**src/rtl/uart_pkg.sv**
```systemverilog
// Shared UART definitions: FSM state encoding, parity selectors and line levels.
// Used by both the transmit and receive paths.
package uart_pkg;

   typedef enum logic [2:0] {
      StIdle   = 3'd0,
      StStart  = 3'd1,
      StData   = 3'd2,
      StParity = 3'd3,
      StStop   = 3'd4
   } uart_state_e;

   localparam logic PAR_EVEN = 1'b0;
   localparam logic PAR_ODD  = 1'b1;

   localparam logic IDLE_LVL  = 1'b1;
   localparam logic START_LVL = 1'b0;
   localparam logic STOP_LVL  = 1'b1;

   // A 1-bit word still needs a 1-bit counter.
   function automatic int unsigned cnt_width(input int unsigned width);
      return (width > 1) ? $clog2(width) : 1;
   endfunction

endpackage

```
**src/rtl/uart_tx_serializer.sv**
```systemverilog
// Data latch and LSB-first bit selector for the UART transmitter.
// ser_done flags the last data bit so the FSM can leave DATA.
module uart_tx_serializer
   import uart_pkg::*;
#(
   parameter int unsigned DATA_WIDTH = 8
) (
   input  logic                  clk,
   input  logic                  rst,
   input  logic                  load,
   input  logic [DATA_WIDTH-1:0] data_in,
   input  logic                  clr,
   input  logic                  adv,
   output logic [DATA_WIDTH-1:0] word,
   output logic                  ser_bit,
   output logic                  ser_done
);

   localparam int unsigned CntW = cnt_width(DATA_WIDTH);
   localparam logic [CntW-1:0] LastCnt = CntW'(DATA_WIDTH - 1);

   logic [CntW-1:0] cnt;

   always_ff @(posedge clk) begin
      if (!rst) begin
         word <= '0;
         cnt  <= '0;
      end else begin
         if (load) begin
            word <= data_in;
         end
         if (clr) begin
            cnt <= '0;
         end else if (adv && !ser_done) begin
            cnt <= cnt + 1'b1;
         end
      end
   end

   assign ser_bit  = word[cnt];
   assign ser_done = (cnt == LastCnt);

endmodule

```
**src/rtl/uart_tx.sv**
```systemverilog
// UART transmitter: start, DATA_WIDTH data bits LSB first, optional parity, one stop bit.
// One clock per bit; tx_out and busy are registered and follow the FSM by one cycle.
module uart_tx
   import uart_pkg::*;
#(
   parameter int unsigned DATA_WIDTH = 8
) (
   input  logic                  uart_tx_clk,
   input  logic                  uart_tx_rst,
   input  logic [DATA_WIDTH-1:0] p_data,
   input  logic                  data_valid,
   input  logic                  par_en,
   input  logic                  par_typ,
   output logic                  tx_out,
   output logic                  busy
);

   uart_state_e           state;
   logic                  par_en_q;
   logic                  par_typ_q;
   logic                  par_bit;
   logic [DATA_WIDTH-1:0] word;
   logic                  ser_bit;
   logic                  ser_done;
   logic                  load;

   assign load = (state == StIdle) && data_valid;

   uart_tx_serializer #(
      .DATA_WIDTH (DATA_WIDTH)
   ) u_serializer (
      .clk      (uart_tx_clk),
      .rst      (uart_tx_rst),
      .load     (load),
      .data_in  (p_data),
      .clr      (state == StStart),
      .adv      (state == StData),
      .word     (word),
      .ser_bit  (ser_bit),
      .ser_done (ser_done)
   );

   always_ff @(posedge uart_tx_clk) begin
      if (!uart_tx_rst) begin
         state     <= StIdle;
         tx_out    <= IDLE_LVL;
         busy      <= 1'b0;
         par_en_q  <= 1'b0;
         par_typ_q <= PAR_EVEN;
         par_bit   <= 1'b0;
      end else begin
         unique case (state)
            StIdle: begin
               tx_out <= IDLE_LVL;
               busy   <= 1'b0;
               if (data_valid) begin
                  par_en_q  <= par_en;
                  par_typ_q <= par_typ;
                  state     <= StStart;
               end
            end
            StStart: begin
               tx_out  <= START_LVL;
               busy    <= 1'b1;
               // Word is latched by now, so parity never sees live p_data.
               par_bit <= (^word) ^ (par_typ_q == PAR_ODD);
               state   <= StData;
            end
            StData: begin
               tx_out <= ser_bit;
               busy   <= 1'b1;
               if (ser_done) begin
                  state <= par_en_q ? StParity : StStop;
               end
            end
            StParity: begin
               tx_out <= par_bit;
               busy   <= 1'b1;
               state  <= StStop;
            end
            StStop: begin
               tx_out <= STOP_LVL;
               busy   <= 1'b1;
               state  <= StIdle;
            end
            default: begin
               tx_out <= IDLE_LVL;
               busy   <= 1'b0;
               state  <= StIdle;
            end
         endcase
      end
   end

endmodule

```
**config.mk**
```make
export PLATFORM = ihp-sg13g2
export DESIGN_NAME = uart_tx
export DESIGN_NICKNAME = d
export VERILOG_FILES = /design/src/rtl/uart_pkg.sv /design/src/rtl/uart_tx_serializer.sv /design/src/rtl/uart_tx.sv
export SDC_FILE = /design/constraint.sdc
export NUM_CORES = 1
export LEC_CHECK = 0
export ABC_AREA = 1
export ABC_CLOCK_PERIOD_IN_PS = 900
export BUFFER_PORTS_ARGS = -buffer_cell sg13g2_buf_2
export CELL_PAD_IN_SITES_DETAIL_PLACEMENT = 1
export CELL_PAD_IN_SITES_GLOBAL_PLACEMENT = 2
export CORE_MARGIN = 35
export CORE_UTILIZATION = 36
export DETAILED_ROUTE_END_ITERATION = 12
export PLACE_DENSITY = 0.91
export SETUP_SLACK_MARGIN = 0.02
export SLEW_MARGIN = 20
export SYNTH_ARGS = -nofsm -noshare
export SYNTH_HDL_FRONTEND = slang
export SYNTH_SLANG_ARGS = --single-unit
```
**constraint.sdc**
```tcl
create_clock -name uart_tx_clk -period 0.9 [get_ports uart_tx_clk]
set_input_delay 0.09 -clock uart_tx_clk [delete_from_list [all_inputs] [get_ports uart_tx_clk]]
set_output_delay 0.09 -clock uart_tx_clk [all_outputs]
set_load 0.05 [all_outputs]
```
==> results_dict.tcl <==
set metrics [dict create \
    avgViaCountPerCell 5.06 \
    rsz0062_at_grt "true" \
    cts_max_level 2 \
    area_growth_syn_to_layout_pct 29.5 \
    critPathMaxFanout 5 \
    dr_wl_metal4_um 0 \
    ys_seq_elements 19 \
    tritoncts "done" \
    regToRegSetupSlack_ps 9 \
    complex_gate_fraction_of_the_synthesized_area 0.172 \
    port_buffers 14 \
    muxShareOfSynthArea 0 \
    dieHeight_um 142 \
    avgSynthCellArea_um2 14.6 \
    routed_wirelength_mm 4.22 \
    fin_nets 193 \
    initial_utilization 0.379 \
    ant_nets 0 \
    vias 906 \
    timing.final.crit_share 0.990 \
    endpoint_kind "register" \
    worstReg2RegStart "state[0]" \
    design.core.area_um2 4870 \
    timing.rr.end "u_serializer.word[3]" \
    gr-usage-all-layers 0.0276 \
    multi_input_gate_area_um2 786 \
    grt_antenna_before_repair 0 \
    place_hpwl_mm 3.28 \
    layout_setup_ws_ps 9.29 \
    grt_pass1_vias 972 \
    routability_congestion 0.483 \
    clk_path_buf_depth 2 \
    diodes_inserted 0 \
    seq_area_frac_synth 0.505 \
    n_fill_cell 374 \
    timing.final.setup_violations 0 \
    vdd_drop_max_uv 7060 \
    timing.final.crit_period_ps 891 \
    grt_first_pass_wirelength_mm 6.14 \
    layout.cells.most_common "sg13g2_inv_1" \
    synthesis.yosys.warnings 1 \
    whs_endpoint "u_serializer.word[0]" \
    finalMaxSlewViolations 0 \
    cap_viol_max_count 0 \
    syn_inst 126 \
    drt_iter0_markers 32 \
    pre_cts_ws_ps -60.2 \
    fanout_violations 0 \
    tightestPinTransition_ps 199 \
    path_clk_slew_ps 40 \
    layout-drive-gt1-share 0.285 \
    synth-xor-area-share 0.0551 \
    min_delay_path_depth 3 \
    routedWlPerCell_um 23.6 \
    data_arrival_at_the_endpoint_of_the_critical_path_ps 950 \
    io_pins 15 \
    static-leakage-power_uw 0.144 \
    synth_top_cell_by_area "sg13g2_dfrbpq_1" \
    cts-buffers-inserted 5 \
    timing.hold.worst.start "p_data[0]" \
    achievable-frequency_mhz 1120 \
    dieArea_um2 20000 \
    criticalPathCategory "register to register" \
    timing.final.hold_violations 0 \
    footprint_of_the_flip_flops_and_latches_um2 947 \
    grt_ovf 0 \
    die-width_um 142 \
    worstSkewPairLatency_ps 180 \
    required_ps 960 \
    slew_headroom 0.921 \
    drt_pre_antenna_iters 3 \
    synth_comb_area_leader "simple AND/OR/NAND/NOR gates" \
    min_path_type "primary input to register" \
    status "completed" \
    metal3RoutedLength_mm 1.66 \
    detail_route.drc_violations 0 \
    skew_ps 1.11 \
    synth_area_leaders "sg13g2_dfrbpq_1 (50%), sg13g2_a21oi_1 (10%), sg13g2_o21ai_1 (6.9%)" \
    cp-start-kind "register" \
    largest_net_degree_at_the_start_of_global_routing 9 \
    mappedNetlistArea_um2 1840 \
    reg2regPathDepth 7 \
    pwr_density_cell_nw_per_um2 1370 \
    num_rows 18 \
    most-common-layout-cells "sg13g2_inv_1 (22), sg13g2_a21oi_1 (19), sg13g2_tiehi (19)" \
    cts.root.buffer_cell "sg13g2_buf_4" \
    synth_simple_gate_area_frac 0.175 \
    wl_metal2_mm 2.57 \
    tap_count 0 \
    netlist-cell-type-count 19 \
    final_util 0.491 \
    clkSinkCount 19 \
    synthDominantCellAreaShare 0.505 \
]
critical path, stage by stage (launching register included):
cell and delay (ps):
sg13g2_dfrbpq_2 200, sg13g2_nor2_2 90, sg13g2_inv_2 40, sg13g2_nor2_2 70, sg13g2_nand2_2 90, sg13g2_buf_8 100
sg13g2_o21ai_1 130, sg13g2_a21oi_2 60
stage by stage:
step	setup TNS, ps	instances	instance area (um^2)	hold WS (ps)	power, uW
floorplan	0	144	1970	199	2330
CTS	0	172	2260	107	3080
detailed placement	-128	166	2150	301	2630
finish	0	179	2390	112	3270
global route	-280	179	2390	107	3470
global placement	0	166	2150	287	2560
worst max-delay path by stage:
stage / startpoint / to / slack (ps) / cells past startpoint
floorplan: u_serializer.word[4] / par_bit / 130 / 8
global placement: state[0] / par_en_q / 50 / 7
detailed placement: state[0] / u_serializer.word[3] / -60 / 7
CTS: state[2] / u_serializer.cnt[1] / 20 / 7
global route: state[0] / u_serializer.word[3] / -50 / 7
finish: state[0] / u_serializer.word[3] / 9 / 7
timing repair:
item,CTS,global route
hold buffers,0,0
setup endpoints to repair,12,15
resized for setup,8,20
setup buffers,0,7
pin swaps,0,14
final cells by class:
type / count / area share
sequential: 19 / 0.397
tie: 19 / 0.0578
clock buffer: 5 / 0.0304
timing repair buffer: 32 / 0.127
multi-input combinational: 79 / 0.329
clock inverter: 1 / 0.00228
inverter: 24 / 0.0570
synthesized netlist by cell type:
cell type	number
sg13g2_a21oi_1	21
sg13g2_buf_1	1
sg13g2_buf_2	1
sg13g2_buf_4	1
sg13g2_dfrbpq_1	19
sg13g2_inv_1	23
sg13g2_inv_2	1
sg13g2_nand2_1	11
sg13g2_nand2b_1	1
sg13g2_nand2b_2	1
sg13g2_nand3_1	8
sg13g2_nor2_1	3
sg13g2_nor2_2	4
sg13g2_nor2b_1	2
sg13g2_nor3_1	7
sg13g2_o21ai_1	14
sg13g2_tiehi	1
sg13g2_xnor2_1	4
sg13g2_xor2_1	3
power by group:
group | internal, uW | switching (uW)
sequential | 1510 | 118
clock | 207 | 183
combinational | 545 | 703
per-layer routing:
metal | GRT usage | part of all wire | up-vias
Metal1 | - | - | 508
Metal2 | 0.0708 | 0.61 | 398
Metal3 | 0.0421 | 0.39 | 0
Metal4 | 0.000901 | 0 | 0
Metal5 | 0 | 0 | -
registers in the layout, indices dropped and copies added (netlist names):
name,cells
u_serializer.cnt,3
state,3
u_serializer.word,8
par_bit,1
par_typ_q,1
busy,1
par_en_q,1
tx_out,1
cells by family (layout without fill, tap and decap cells):
family / after synthesis / count (layout)
AOI/OAI and AO/OA: 35 / 35
other: 1 / 19
and+or+nand+nor: 37 / 37
DFF: 19 / 19
buffers and inverters: 27 / 62
xor gates and xnor gates: 7 / 7
Power figures use the tool's default switching activity.
